==> src/rtl/nkmm_dspc_memloader_if.sv <==
`default_nettype none
// ============================================================================
//  Module   : nkmm_dspc_memloader_if
//  Purpose  : Command, sample-stream and bank-write bus of the operand
//             memory loader. The slave modport is the loader's view; the
//             master modport is the view of the block that drives it.
//  Revision : 1.0  initial release
// ============================================================================
interface nkmm_dspc_memloader_if #(
  parameter int AW = 12,
  parameter int DW = 24
) ();
  // load command
  logic          cmd_valid_i;
  logic          cmd_ready_o;
  logic [AW-1:0] cmd_base_i;
  logic [AW+1:0] cmd_count_i;
  logic [AW-1:0] cmd_mask_i;
  logic          abort_i;
  // sample / coefficient stream
  logic          s_valid_i;
  logic          s_ready_o;
  logic [DW-1:0] s_data_i;
  logic          hold_i;
  // bank write port and status
  logic          wr_en_o;
  logic [1:0]    wr_bank_o;
  logic [AW-1:0] wr_addr_o;
  logic [DW-1:0] wr_data_o;
  logic          busy_o;
  logic          done_o;

  modport slave (
    input  cmd_valid_i, cmd_base_i, cmd_count_i, cmd_mask_i, abort_i,
    input  s_valid_i, s_data_i, hold_i,
    output cmd_ready_o, s_ready_o,
    output wr_en_o, wr_bank_o, wr_addr_o, wr_data_o, busy_o, done_o
  );

  modport master (
    output cmd_valid_i, cmd_base_i, cmd_count_i, cmd_mask_i, abort_i,
    output s_valid_i, s_data_i, hold_i,
    input  cmd_ready_o, s_ready_o,
    input  wr_en_o, wr_bank_o, wr_addr_o, wr_data_o, busy_o, done_o
  );
endinterface
`default_nettype wire

==> src/rtl/nkmm_dspc_memloader.sv <==
`default_nettype none
// ============================================================================
//  Module   : nkmm_dspc_memloader
//  Purpose  : Loads a 24-bit word stream into the DSP core's 4-bank operand
//             memories. Words are interleaved over banks 0..3; after bank 3
//             the bank address takes the same masked increment the core's
//             read address generator uses.
//  Revision : 1.0  initial release
// ============================================================================
module nkmm_dspc_memloader #(
  parameter int AW = 12,
  parameter int DW = 24
) (
  input  logic                  clk,
  input  logic                  rst,
  nkmm_dspc_memloader_if.slave  bus
);

  localparam int c_CW = AW + 2;

  localparam logic [0:0] c_ST_IDLE = 1'b0;
  localparam logic [0:0] c_ST_LOAD = 1'b1;

  localparam logic [c_CW-1:0] c_CNT_ONE  = {{(c_CW-1){1'b0}}, 1'b1};
  localparam logic [AW-1:0]   c_ADDR_ONE = {{(AW-1){1'b0}}, 1'b1};
  localparam logic [1:0]      c_LAST_BANK = 2'd3;

  // load context
  logic [0:0]      r_state;
  logic [AW-1:0]   r_addr;
  logic [AW-1:0]   r_mask;
  logic [1:0]      r_bank;
  logic [c_CW-1:0] r_remaining;

  // registered write port
  logic            r_wr_en;
  logic [1:0]      r_wr_bank;
  logic [AW-1:0]   r_wr_addr;
  logic [DW-1:0]   r_wr_data;
  logic            r_done;

  logic            w_cmd_ready;
  logic            w_s_ready;
  logic            w_cmd_fire;
  logic            w_cmd_empty;
  logic            w_accept;
  logic            w_last;
  logic [AW-1:0]   w_addr_inc;
  logic [AW-1:0]   w_addr_next;

  // Both ready outputs are forced low while reset is held so nothing is
  // taken in on the reset edge. Abort and hold block the stream directly,
  // which guarantees no word is consumed in an abort cycle.
  assign w_cmd_ready = ~rst & (r_state == c_ST_IDLE);
  assign w_s_ready   = ~rst & (r_state == c_ST_LOAD) & ~bus.hold_i & ~bus.abort_i;

  assign w_cmd_fire  = bus.cmd_valid_i & w_cmd_ready;
  assign w_cmd_empty = (bus.cmd_count_i == '0);
  assign w_accept    = bus.s_valid_i & w_s_ready;
  assign w_last      = w_accept & (r_remaining == c_CNT_ONE);

  // Only the bits selected by the mask may change; the carry out of the
  // top bit is simply lost, giving circular addressing inside the block.
  assign w_addr_inc  = r_addr + c_ADDR_ONE;
  assign w_addr_next = (r_addr & ~r_mask) | (w_addr_inc & r_mask);

  // Load sequencing: command latch, bank/address stepping, word countdown.
  always_ff @(posedge clk) begin
    if (rst) begin
      r_state     <= c_ST_IDLE;
      r_addr      <= '0;
      r_mask      <= '0;
      r_bank      <= 2'd0;
      r_remaining <= '0;
    end else begin
      case (r_state)
        c_ST_IDLE: begin
          if (w_cmd_fire) begin
            r_addr      <= bus.cmd_base_i;
            r_mask      <= bus.cmd_mask_i;
            r_bank      <= 2'd0;
            r_remaining <= bus.cmd_count_i;
            if (!w_cmd_empty) begin
              r_state <= c_ST_LOAD;
            end
          end
        end
        c_ST_LOAD: begin
          if (bus.abort_i) begin
            r_state <= c_ST_IDLE;
          end else if (w_accept) begin
            r_bank      <= r_bank + 2'd1;
            r_remaining <= r_remaining - c_CNT_ONE;
            if (r_bank == c_LAST_BANK) begin
              r_addr <= w_addr_next;
            end
            if (r_remaining == c_CNT_ONE) begin
              r_state <= c_ST_IDLE;
            end
          end
        end
        default: r_state <= c_ST_IDLE;
      endcase
    end
  end

  // Write port: one registered bank write per accepted word, plus the
  // completion pulse aligned with the final write (or one cycle after an
  // empty command).
  always_ff @(posedge clk) begin
    if (rst) begin
      r_wr_en   <= 1'b0;
      r_wr_bank <= 2'd0;
      r_wr_addr <= '0;
      r_wr_data <= '0;
      r_done    <= 1'b0;
    end else begin
      r_wr_en <= w_accept;
      r_done  <= w_last | (w_cmd_fire & w_cmd_empty);
      if (w_accept) begin
        r_wr_bank <= r_bank;
        r_wr_addr <= r_addr;
        r_wr_data <= bus.s_data_i;
      end
    end
  end

  assign bus.cmd_ready_o = w_cmd_ready;
  assign bus.s_ready_o   = w_s_ready;
  assign bus.wr_en_o     = r_wr_en;
  assign bus.wr_bank_o   = r_wr_bank;
  assign bus.wr_addr_o   = r_wr_addr;
  assign bus.wr_data_o   = r_wr_data;
  assign bus.busy_o      = (r_state == c_ST_LOAD);
  assign bus.done_o      = r_done;

endmodule
`default_nettype wire
==> src/flat_wrapper.sv <==
// flat-port wrapper written by rule: the top's interface ports become plain ports
module nkmm_dspc_memloader_flat 
#(
  parameter int AW = 12,
  parameter int DW = 24
)
  (clk, rst, bus_cmd_valid_i, bus_cmd_base_i, bus_cmd_count_i, bus_cmd_mask_i, bus_abort_i, bus_s_valid_i, bus_s_data_i, bus_hold_i, bus_cmd_ready_o, bus_s_ready_o, bus_wr_en_o, bus_wr_bank_o, bus_wr_addr_o, bus_wr_data_o, bus_busy_o, bus_done_o);
  nkmm_dspc_memloader_if #(.AW(AW), .DW(DW)) bus_i ();
  input  logic clk;
  input  logic rst;
  input wire logic [$bits(bus_i.cmd_valid_i)-1:0] bus_cmd_valid_i;
  input wire logic [$bits(bus_i.cmd_base_i)-1:0] bus_cmd_base_i;
  input wire logic [$bits(bus_i.cmd_count_i)-1:0] bus_cmd_count_i;
  input wire logic [$bits(bus_i.cmd_mask_i)-1:0] bus_cmd_mask_i;
  input wire logic [$bits(bus_i.abort_i)-1:0] bus_abort_i;
  input wire logic [$bits(bus_i.s_valid_i)-1:0] bus_s_valid_i;
  input wire logic [$bits(bus_i.s_data_i)-1:0] bus_s_data_i;
  input wire logic [$bits(bus_i.hold_i)-1:0] bus_hold_i;
  output wire logic [$bits(bus_i.cmd_ready_o)-1:0] bus_cmd_ready_o;
  output wire logic [$bits(bus_i.s_ready_o)-1:0] bus_s_ready_o;
  output wire logic [$bits(bus_i.wr_en_o)-1:0] bus_wr_en_o;
  output wire logic [$bits(bus_i.wr_bank_o)-1:0] bus_wr_bank_o;
  output wire logic [$bits(bus_i.wr_addr_o)-1:0] bus_wr_addr_o;
  output wire logic [$bits(bus_i.wr_data_o)-1:0] bus_wr_data_o;
  output wire logic [$bits(bus_i.busy_o)-1:0] bus_busy_o;
  output wire logic [$bits(bus_i.done_o)-1:0] bus_done_o;
  assign bus_i.cmd_valid_i = bus_cmd_valid_i;
  assign bus_i.cmd_base_i = bus_cmd_base_i;
  assign bus_i.cmd_count_i = bus_cmd_count_i;
  assign bus_i.cmd_mask_i = bus_cmd_mask_i;
  assign bus_i.abort_i = bus_abort_i;
  assign bus_i.s_valid_i = bus_s_valid_i;
  assign bus_i.s_data_i = bus_s_data_i;
  assign bus_i.hold_i = bus_hold_i;
  assign bus_cmd_ready_o = bus_i.cmd_ready_o;
  assign bus_s_ready_o = bus_i.s_ready_o;
  assign bus_wr_en_o = bus_i.wr_en_o;
  assign bus_wr_bank_o = bus_i.wr_bank_o;
  assign bus_wr_addr_o = bus_i.wr_addr_o;
  assign bus_wr_data_o = bus_i.wr_data_o;
  assign bus_busy_o = bus_i.busy_o;
  assign bus_done_o = bus_i.done_o;
  nkmm_dspc_memloader #(.AW(AW), .DW(DW)) u_core (.clk(clk), .rst(rst), .bus(bus_i));
endmodule
==> config.mk <==
export PLATFORM = ihp-sg13g2
export DESIGN_NAME = nkmm_dspc_memloader_flat
export DESIGN_NICKNAME = d
export VERILOG_FILES = /design/src/rtl/nkmm_dspc_memloader_if.sv /design/src/rtl/nkmm_dspc_memloader.sv /design/src/flat_wrapper.sv
export SDC_FILE = /design/constraint.sdc
export NUM_CORES = 1
export LEC_CHECK = 0
export CAP_MARGIN = 25
export CORE_MARGIN = 25
export CORE_UTILIZATION = 60
export CTS_BUF_LIST = sg13g2_buf_4
export CTS_CLUSTER_DIAMETER = 40
export DETAILED_ROUTE_END_ITERATION = 10
export DONT_BUFFER_PORTS = 1
export GPL_ROUTABILITY_DRIVEN = 0
export GPL_TIMING_DRIVEN = 0
export PLACE_DENSITY = 0.77
export SYNTH_ARGS = -nofsm -noshare
export SYNTH_HDL_FRONTEND = slang
export SYNTH_SLANG_ARGS = --single-unit
==> constraint.sdc <==
create_clock -name clk -period 1.6 [get_ports clk]
set_input_delay 0.24 -clock clk [delete_from_list [all_inputs] [get_ports clk]]
set_output_delay 0.24 -clock clk [all_outputs]
set_load 0.02 [all_outputs]
==> flow_summary.json, run 1 <==
{
  "slowest_stage": "dfrbpq_2",
  "hold_depth": 2,
  "worstReg2RegStart": "u_core.bus.busy_o$_SDFF_PP0_",
  "min_path_type": "in2reg",
  "clkLatencyLatePin_ns": 0.28,
  "outcome": "complete, but fails checks",
  "regArea_um2": 3970,
  "drt_iter0_markers": 279,
  "final.setup.tns_ns": 0,
  "min_from": "bus_cmd_mask_i[1]",
  "cts_max_level": 4,
  "violations": "fanout limit",
  "die_height_um": 161,
  "multi_input_area_um2": 3150,
  "cts.sinks": 81,
  "end_kind": "output pin",
  "die_area_um2": 26000,
  "rows": 29,
  "nNetsFinal": 667,
  "metal4WireLength_um": 964,
  "numCtsBuffers": 17,
  "fillerInstances": 588,
  "leakage_uw": 0.254,
  "grt_pass1_vias": 3762,
  "syn_avg_cell_area_um2": 15.7,
  "metal3_length_mm": 7.68,
  "vias": 3727,
  "ys_warn_count": 1,
  "crit_type": "reg2out",
  "area_growth_pct": 15.3,
  "track_usage_pct": 9.19,
  "hold_viol_final": 0,
  "powerDensity_nw_per_um2": 474,
  "fin_skew_ns": 0.00695,
  "fin_crit_ns": 1.49,
  "synthCells": 471,
  "io_buffers": 0,
  "synth_ff_type": "dfrbpq_1",
  "yosys.area.top_type": "dfrbpq_1",
  "drt-metal2-wl_mm": 8.72,
  "start_kind": "flop",
  "worstReg2RegEnd": "u_core.r_mask[10]$_SDFFE_PP0P_",
  "dp.final_hpwl_mm": 14.3,
  "reg2reg_slack_ns": 0.14,
  "maxSlewViolCount": 0,
  "worstHoldEndpoint": "u_core.r_mask[1]$_SDFFE_PP0P_",
  "postRouteAntennaNets": 0,
  "die_w_um": 161,
  "initial_core_util_pct": 61.2,
  "yosys-top-cells-count": "nand2_1 (116), dfrbpq_1 (81), a21oi_1 (75)",
  "yosysMostFrequentCell": "nand2_1",
  "firstDrtPassIters": 5,
  "grt_pass1_wl_mm": 26.5,
  "path_cells": "buf_2 -> buf_2 -> buf_1 -> buf_2 -> nor2_1",
  "grt_max_degree": 17,
  "reg2reg_depth": 9,
  "wire_per_inst_um": 28.4,
  "slowest_delay_ns": 0.23,
  "rsz0062_at_grt": "no",
  "synth_seq_cells": 81,
  "worst_pin_slew_ns": 0.357,
  "nWellTaps": 0,
  "synth-seq-area-share_pct": 53.6,
  "io_pins": 111,
  "clockBufferDepth": 2,
  "cp.arrival_ns": 1.25,
  "final_layout_size_suffix_gt1_share_pct": 5.72,
  "synth_top_area_share_pct": 53.6,
  "cts_hold_buffers": 0,
  "fmaxAchievable_mhz": 673,
  "cap_violations": 0,
  "antenna_found_initial": 0,
  "crit_top_cell": "buf_2",
  "wl_mm": 17.4,
  "power_uw": 4040,
  "drcViolationCount": 0,
  "crit_fanout": 8,
  "timing.final.crit_share_pct": 92.9,
  "synth.distinct_cells": 33,
  "cts_tree": "built",
  "viasPerCell": 6.09,
  "clock-root-buffer": "buf_4",
  "setup_viol": 0,
  "core_um2": 12100,
  "ys_top_cells_by_area": "dfrbpq_1 (54%), nand2_1 (11%), a21oi_1 (9.2%), o21ai_1 (3.7%), buf_1 (2.4%)",
  "netlist_area_um2": 7400,
  "final_util_pct": 70.6,
  "slew-limit-headroom_pct": 85.8,
  "diodes": 0,
  "required_ns": 1.36,
  "fanout_violations": 1,
  "vdd_ir_drop_max_mv": 5.24,
  "grt-ovfl-total": 0,
  "clkTransAtPathRegs_ns": 0.05
}
final cells by class:
| type | instances | area share (%) |
|---|---|---|
| Sequential cell | 81 | 46.5 |
| Clock inverter | 15 | 0.956 |
| Clock buffer | 17 | 2.89 |
| Timing Repair Buffer | 29 | 2.55 |
| Multi-Input combinational cell | 350 | 36.9 |
| Inverter | 9 | 0.574 |
| Buffer | 30 | 2.74 |
| Tie cell | 81 | 6.88 |
worst max-delay path, delay by kind of cell (launching register included):
family / cells / cell delay [ns]
buffers and inverters: 4 / 0.52
flip-flops: 1 / 0.23
AND/OR/NAND/NOR: 1 / 0.21
power breakdown:
group	internal (uW)	switching, uW
registers	2820	53.2
clock network	416	476
logic	95.2	186
total	3330	715
cells by family after synthesis:
family	Yosys count	share of synthesized area, %
simple gates	219	24.9
compound gates	124	16.0
flops	81	53.6
buf+inv	39	3.82
mux	5	1.23
xor+xnor	2	0.392
other cells	1	0.0980
placed cells by master, fill, tap and decap left out, types with 2 or more instances in the layout:
cell type  netlist  layout
buf_4            1      18
buf_2            5       9
inv_1            9      24
buf_1           24      49
tiehi            1      81
o21ai_1         30      30
a21o_1           2       2
a221oi_1         5       5
nor4_1           8       8
nand3b_1         2       2
a22oi_1         11      11
mux2_1           5       5
nand2_1        116     116
nor2_1          23      23
nor4_2           2       2
dfrbpq_1        81      80
nand2b_1         5       4
or2_1            3       3
nand4_1          7       7
nand3_1         11      11
and4_1           5       5
nor2b_1         11      11
a21oi_1         75      75
and2_1           8       8
nor3_1          13      13
metal layers:
layer   global-route usage (%)  part of all wire, %  up-vias
Metal1                       -                    -     1881
Metal2                    23.0                   50     1684
Metal3                    14.3                   44      160
Metal5                       0                0.040        -
Metal4                   0.470                  5.5        2
flip-flops by register name, summed over array words and instances, names as in the netlist:
register and flops:
u_core.r_mask 12, u_core.bus.done_o 1, u_core.bus.wr_addr_o 12, u_core.bus.busy_o 1, u_core.r_bank 2, u_core.r_addr 12, u_core.bus.wr_bank_o 2, u_core.r_remaining 14
u_core.bus.wr_en_o 1, u_core.bus.wr_data_o 24
how the worst max path moves through the flow:
stage                                       startpoint                                  to  slack, ns
after floorplan           u_core.bus.busy_o$_SDFF_PP0_       u_core.r_addr[4]$_SDFFE_PP0P_       0.49
final                     u_core.bus.busy_o$_SDFF_PP0_                     bus_cmd_ready_o       0.11
after global routing      u_core.bus.busy_o$_SDFF_PP0_                     bus_cmd_ready_o       0.01
after global placement    u_core.bus.busy_o$_SDFF_PP0_  u_core.r_remaining[7]$_SDFFE_PP0P_       0.25
after CTS                 u_core.bus.busy_o$_SDFF_PP0_      u_core.r_mask[10]$_SDFFE_PP0P_       0.05
after detailed placement  u_core.bus.busy_o$_SDFF_PP0_      u_core.r_mask[10]$_SDFFE_PP0P_      -0.14
stage by stage:
stage / hold WS [ns] / area, um2 / worst slack [ns] / cells
floorplan: 0.270 / 7990 / 0.494 / 551
global placement: 0.288 / 7990 / 0.246 / 551
detailed placement: 0.289 / 8200 / -0.139 / 580
CTS: 0.0473 / 8530 / 0.0461 / 612
global route: 0.0239 / 8540 / 0.0110 / 612
finish: 0.0624 / 8540 / 0.114 / 612
what timing repair did:
action / 4_1_cts / 5_1_grt
setup buffers: 0 / 0
resized for setup: 4 / 2
endpoints found under the setup margin: 9 / 8
Note: power is estimated with default switching activity, not from simulation.
==> run 2, diff against run 1 <==
==> constraint.sdc (replaced) <==
create_clock -name clk -period 1.47 [get_ports clk]
set_input_delay 0.2205 -clock clk [delete_from_list [all_inputs] [get_ports clk]]
set_output_delay 0.2205 -clock clk [all_outputs]
set_load 0.02 [all_outputs]
==> flow_summary.json, run 2 (synthesized netlist as in run 1, its figures left out) <==
{
  "outcome": "complete, but fails checks",
  "violations": "fanout limit",
  "cap_violations": 0,
  "min_path_type": "in2reg",
  "end_kind": "output pin",
  "crit_fanout": 8,
  "grt_pass1_vias": 3764,
  "timing.final.crit_share_pct": 92.7,
  "placed_area_um2": 8200,
  "cts.sinks": 81,
  "worst_pin_slew_ns": 0.351,
  "grt-ovfl-total": 0,
  "fin_crit_ns": 1.36,
  "final_common_cell": "nand2_1",
  "min_from": "bus_s_data_i[9]",
  "fanout_violations": 1,
  "grt_pass1_wl_mm": 26.5,
  "cts_max_level": 4,
  "fmaxAchievable_mhz": 734,
  "track_usage_pct": 9.20,
  "wire_per_inst_um": 28.5,
  "vias": 3759,
  "drt_iter0_markers": 281,
  "rows": 29,
  "fillerInstances": 587,
  "maxSlewViolCount": 0,
  "clkLatencyLatePin_ns": 0.28,
  "leakage_uw": 0.252,
  "rsz0062_at_grt": "no",
  "io_buffers": 0,
  "hold_viol_final": 0,
  "largest_reg_flops": 24,
  "drcViolationCount": 0,
  "setup_viol": 0,
  "clkTransAtPathRegs_ns": 0.05,
  "die_area_um2": 26000,
  "crit_family": "buffers and inverters",
  "final_layout_size_suffix_gt1_share_pct": 6.85,
  "reg2reg_depth": 9,
  "layout_common_cells": "nand2_1 (114), tiehi (81), dfrbpq_1 (80)",
  "die_height_um": 161,
  "die_w_um": 161,
  "dp.final_hpwl_mm": 14.3,
  "slowest_stage": "dfrbpq_2",
  "worstReg2RegStart": "u_core.bus.busy_o$_SDFF_PP0_",
  "worstReg2RegEnd": "u_core.r_mask[10]$_SDFFE_PP0P_",
  "antenna_found_initial": 0,
  "numCtsBuffers": 17,
  "start_kind": "flop",
  "nNetsFinal": 668,
  "wl_mm": 17.5,
  "slowest_delay_ns": 0.24,
  "vdd_ir_drop_max_mv": 5.97,
  "reg2reg_slack_ns": 0.11,
  "crit_type": "reg2out",
  "powerDensity_nw_per_um2": 514,
  "critical_path_buf_inv_count": 4,
  "path_cells": "buf_2 -> buf_4 -> buf_1 -> buf_4 -> nor2_2",
  "dp_slack_ns": -0.269,
  "required_ns": 1.25,
  "slew-limit-headroom_pct": 86.0,
  "initial_core_util_pct": 61.2,
  "core_um2": 12100,
  "nWellTaps": 0,
  "diodes": 0,
  "viasPerCell": 6.13,
  "crit_top_cell": "buf_4",
  "clockBufferDepth": 2,
  "grt_max_degree": 17,
  "io_pins": 111,
  "firstDrtPassIters": 4,
  "setup_ws_ns": 0.107,
  "worstHoldEndpoint": "u_core.bus.wr_data_o[9]$_SDFFE_PP0P_",
  "clock-root-buffer": "buf_4",
  "hold_depth": 2,
  "cp.arrival_ns": 1.14,
  "postRouteAntennaNets": 0,
  "area_growth_pct": 15.9,
  "fin_area_um2": 8580,
  "fin_skew_ns": 0.00738,
  "cts_tree": "built"
}
[run 2: area by class of cell]
cell class              instances  area, um2  area share (%)
flip-flops and latches         81       3970            46.3
multi-input cells             350       3160            36.9
tie cells                      81        588            6.85
clock buffers                  17        247            2.88
repair buffers                 30        247            2.88
plain buffers                  30        234            2.73
clock inverters                15       81.6           0.952
inverters                       9       49.0           0.571
[run 2: timing repair]
action                                  in CTS  in global routing
setup buffers                                1                  0
pin swaps                                    0                  0
hold buffers                                 0                  0
resized for setup                            5                 10
endpoints found under the setup margin      28                 31
gates cloned                                 0                  0
[run 2: metal layers]
layer	wire length, um	global-route usage (%)	share of wire (%)	vias to the layer above
Metal5	13	0	0.074	-
Metal4	1040	0.470	5.9	4
Metal3	7760	14.3	44	185
Metal2	8670	23.1	50	1685
Metal1	-	-	-	1885
[run 2: power by group]
group	internal, uW	switching (uW)
logic	108	204
registers	3070	58.0
clock network	452	522
total	3630	784
[run 2: metrics by stage]
step	hold slack (ns)	setup TNS (ns)	utilization, %	total power, uW	std cells
finish	0.0419	0	70.9	4410	613
global route	0.00438	0	70.9	4580	613
CTS	0.0278	0	70.6	4420	613
detailed placement	0.289	-2.31	67.7	3460	580
global placement	0.288	0	66.0	3430	551
floorplan	0.270	0	-	3360	551
[run 2: how the worst max path moves through the flow]
| stage | startpoint | to | slack (ns) | depth (start not counted) |
|---|---|---|---|---|
| final | u_core.bus.busy_o$_SDFF_PP0_ | bus_cmd_ready_o | 0.11 | 5 |
| after global routing | u_core.bus.busy_o$_SDFF_PP0_ | u_core.r_mask[10]$_SDFFE_PP0P_ | 0.003 | 9 |
| after CTS | u_core.bus.busy_o$_SDFF_PP0_ | u_core.r_mask[10]$_SDFFE_PP0P_ | 0.004 | 9 |
| after detailed placement | u_core.bus.busy_o$_SDFF_PP0_ | u_core.r_mask[10]$_SDFFE_PP0P_ | -0.27 | 9 |
| after global placement | u_core.bus.busy_o$_SDFF_PP0_ | u_core.r_remaining[7]$_SDFFE_PP0P_ | 0.12 | 6 |
| after floorplan | u_core.bus.busy_o$_SDFF_PP0_ | u_core.r_addr[4]$_SDFFE_PP0P_ | 0.36 | 7 |
==> run 3, diff against run 2 <==
--- a/config.mk
+++ b/config.mk
@@ -14,7 +14,9 @@
 export DONT_BUFFER_PORTS = 1
 export GPL_ROUTABILITY_DRIVEN = 0
 export GPL_TIMING_DRIVEN = 0
+export MAX_ROUTING_LAYER = Metal4
 export PLACE_DENSITY = 0.77
+export SETUP_SLACK_MARGIN = 0.3
 export SYNTH_ARGS = -nofsm -noshare
 export SYNTH_HDL_FRONTEND = slang
 export SYNTH_SLANG_ARGS = --single-unit
==> flow_summary.json, run 3 (synthesized netlist as in run 1, its figures left out) <==
{
  "holdWs_ns": 0.0365,
  "nWellTaps": 0,
  "io_buffers": 0,
  "hold_viol_final": 0,
  "drt-metal2-wl_mm": 9.18,
  "end_kind": "flop",
  "clockBufferDepth": 2,
  "powerDensity_nw_per_um2": 484,
  "die_area_um2": 26000,
  "cts.sinks": 81,
  "fanout_violations": 1,
  "rows": 29,
  "fillerInstances": 510,
  "combPwrFrac_pct": 9.7,
  "reg2reg_slack_ns": 0.19,
  "start_kind": "flop",
  "postRouteAntennaNets": 0,
  "core_um2": 12100,
  "leakage_uw": 0.221,
  "dp.final_hpwl_mm": 14.3,
  "maxSlewViolCount": 0,
  "setup_ws_ns": 0.194,
  "reg2reg_depth": 10,
  "clock-root-buffer": "buf_4",
  "io_pins": 111,
  "numCtsBuffers": 17,
  "crit_type": "reg2reg",
  "setup_viol": 0,
  "die_w_um": 161,
  "sw_frac_of_total_pct": 18.6,
  "cts_tree": "built",
  "diodes": 0,
  "vdd_ir_drop_max_mv": 5.71,
  "final_layout_size_suffix_gt1_share_pct": 16.2,
  "intPower_uw": 3720,
  "final_common_cell": "nand2_1",
  "worstHoldEndpoint": "u_core.r_mask[3]$_SDFFE_PP0P_",
  "track_usage_pct": 13.3,
  "drt_iter0_markers": 378,
  "crit_fanout": 6,
  "pwr-share-clk_pct": 21.7,
  "dp_slack_ns": -0.269,
  "initial_core_util_pct": 61.2,
  "hold_depth": 2,
  "worstReg2RegStart": "u_core.bus.busy_o$_SDFF_PP0_",
  "area_growth_pct": 27.5,
  "min_path_type": "in2reg",
  "metal3_length_mm": 8.33,
  "clkLatencyLatePin_ns": 0.29,
  "cts_max_level": 4,
  "rsz0062_at_grt": "yes",
  "metal4WireLength_mm": 1.87,
  "required_ns": 1.64,
  "viasPerCell": 6.24,
  "antenna_found_initial": 0,
  "fin_skew_ns": 0.00615,
  "fmaxAchievable_mhz": 784,
  "vias": 4089,
  "nNetsFinal": 710,
  "grt_pass1_wl_mm": 27.8,
  "timing.final.crit_share_pct": 86.8,
  "grt-ovfl-total": 0,
  "die_height_um": 161,
  "clkTransAtPathRegs_ns": 0.05,
  "p_seq_share_pct": 68.5,
  "outcome": "complete, but fails checks",
  "wire_per_inst_um": 29.6,
  "largest_reg_flops": 24,
  "grt_pass1_vias": 3897,
  "violations": "fanout limit",
  "worstReg2RegEnd": "u_core.r_remaining[5]$_SDFFE_PP0P_",
  "worst_pin_slew_ns": 0.234,
  "min_from": "bus_cmd_mask_i[3]",
  "fin_crit_ns": 1.28,
  "drcViolationCount": 0,
  "layout_common_cells": "nand2_1 (105), tiehi (81), dfrbpq_1 (73)",
  "wl_mm": 19.4,
  "firstDrtPassIters": 7,
  "cap_violations": 0,
  "highest_layer": "Metal4",
  "cp.arrival_ns": 1.44,
  "grt_max_degree": 17,
  "slew-limit-headroom_pct": 90.7,
  "p_sw_uw": 850
}
==> run 3: changes by cell type in the layout (fill, tap and decap cells not counted), sizes merged <==
| cell | delta |
|---|---|
| buf | +42 |
==> run 3: power by group through the flow <==
stage | logic [uW] | registers, uW | clock network [uW]
CTS | 361 | 3120 | 998
detailed placement | 295 | 3160 | 0
global route | 483 | 3130 | 1100
finish | 444 | 3130 | 993
floorplan | 212 | 3140 | 0
global placement | 266 | 3160 | 0
==> run 3: layer usage <==
layer / track usage, % / vias up
Metal5: - / -
Metal4: 0.906 / 0
Metal3: 14.7 / 273
Metal2: 23.9 / 1848
Metal1: - / 1968
==> run 3: through the flow <==
stage	instances	utilization, %	total power (uW)	instance area [um2]	TNS, ns
floorplan	551	-	3360	7990	0
global placement	551	66.0	3430	7990	0
detailed placement	580	67.7	3460	8200	-2.31
CTS	631	73.9	4480	8940	0
global route	655	78.0	4720	9440	0
finish	655	78.0	4570	9440	0
==> run 3: critical path: stages (launching register included) <==
cell	delay [ns]
dfrbpq_2	0.25
buf_8	0.10
buf_16	0.07
nand2b_1	0.11
buf_2	0.11
o21ai_1	0.05
buf_2	0.13
buf_2	0.09
o21ai_1	0.05
a221oi_1	0.13
nor2_1	0.06
==> run 3: area by class of cell <==
| class | instances | area, um2 | area share (%) |
|---|---|---|---|
| inverter | 9 | 49.0 | 0.519 |
| tie | 81 | 588 | 6.23 |
| multi-input combinational | 350 | 3310 | 35.0 |
| timing repair buffer | 72 | 826 | 8.74 |
| sequential | 81 | 3980 | 42.2 |
| clock inverter | 15 | 81.6 | 0.865 |
| clock buffer | 17 | 247 | 2.61 |
| buffer | 30 | 361 | 3.82 |
==> run 3: worst max-delay path by stage <==
stage                                 startpoint                                   to
CTS                 u_core.bus.busy_o$_SDFF_PP0_                      bus_cmd_ready_o
floorplan           u_core.bus.busy_o$_SDFF_PP0_        u_core.r_addr[4]$_SDFFE_PP0P_
global route        u_core.bus.busy_o$_SDFF_PP0_  u_core.r_remaining[10]$_SDFFE_PP0P_
finish              u_core.bus.busy_o$_SDFF_PP0_   u_core.r_remaining[5]$_SDFFE_PP0P_
detailed placement  u_core.bus.busy_o$_SDFF_PP0_       u_core.r_mask[10]$_SDFFE_PP0P_
global placement    u_core.bus.busy_o$_SDFF_PP0_   u_core.r_remaining[7]$_SDFFE_PP0P_
==> run 3: what timing repair did <==
action | 4_1_cts | 5_1_grt
endpoints found under the setup margin | 74 | 66
pin swaps | 10 | 27
hold buffers | 0 | 0
setup buffers | 19 | 24
gates resized for setup | 51 | 57
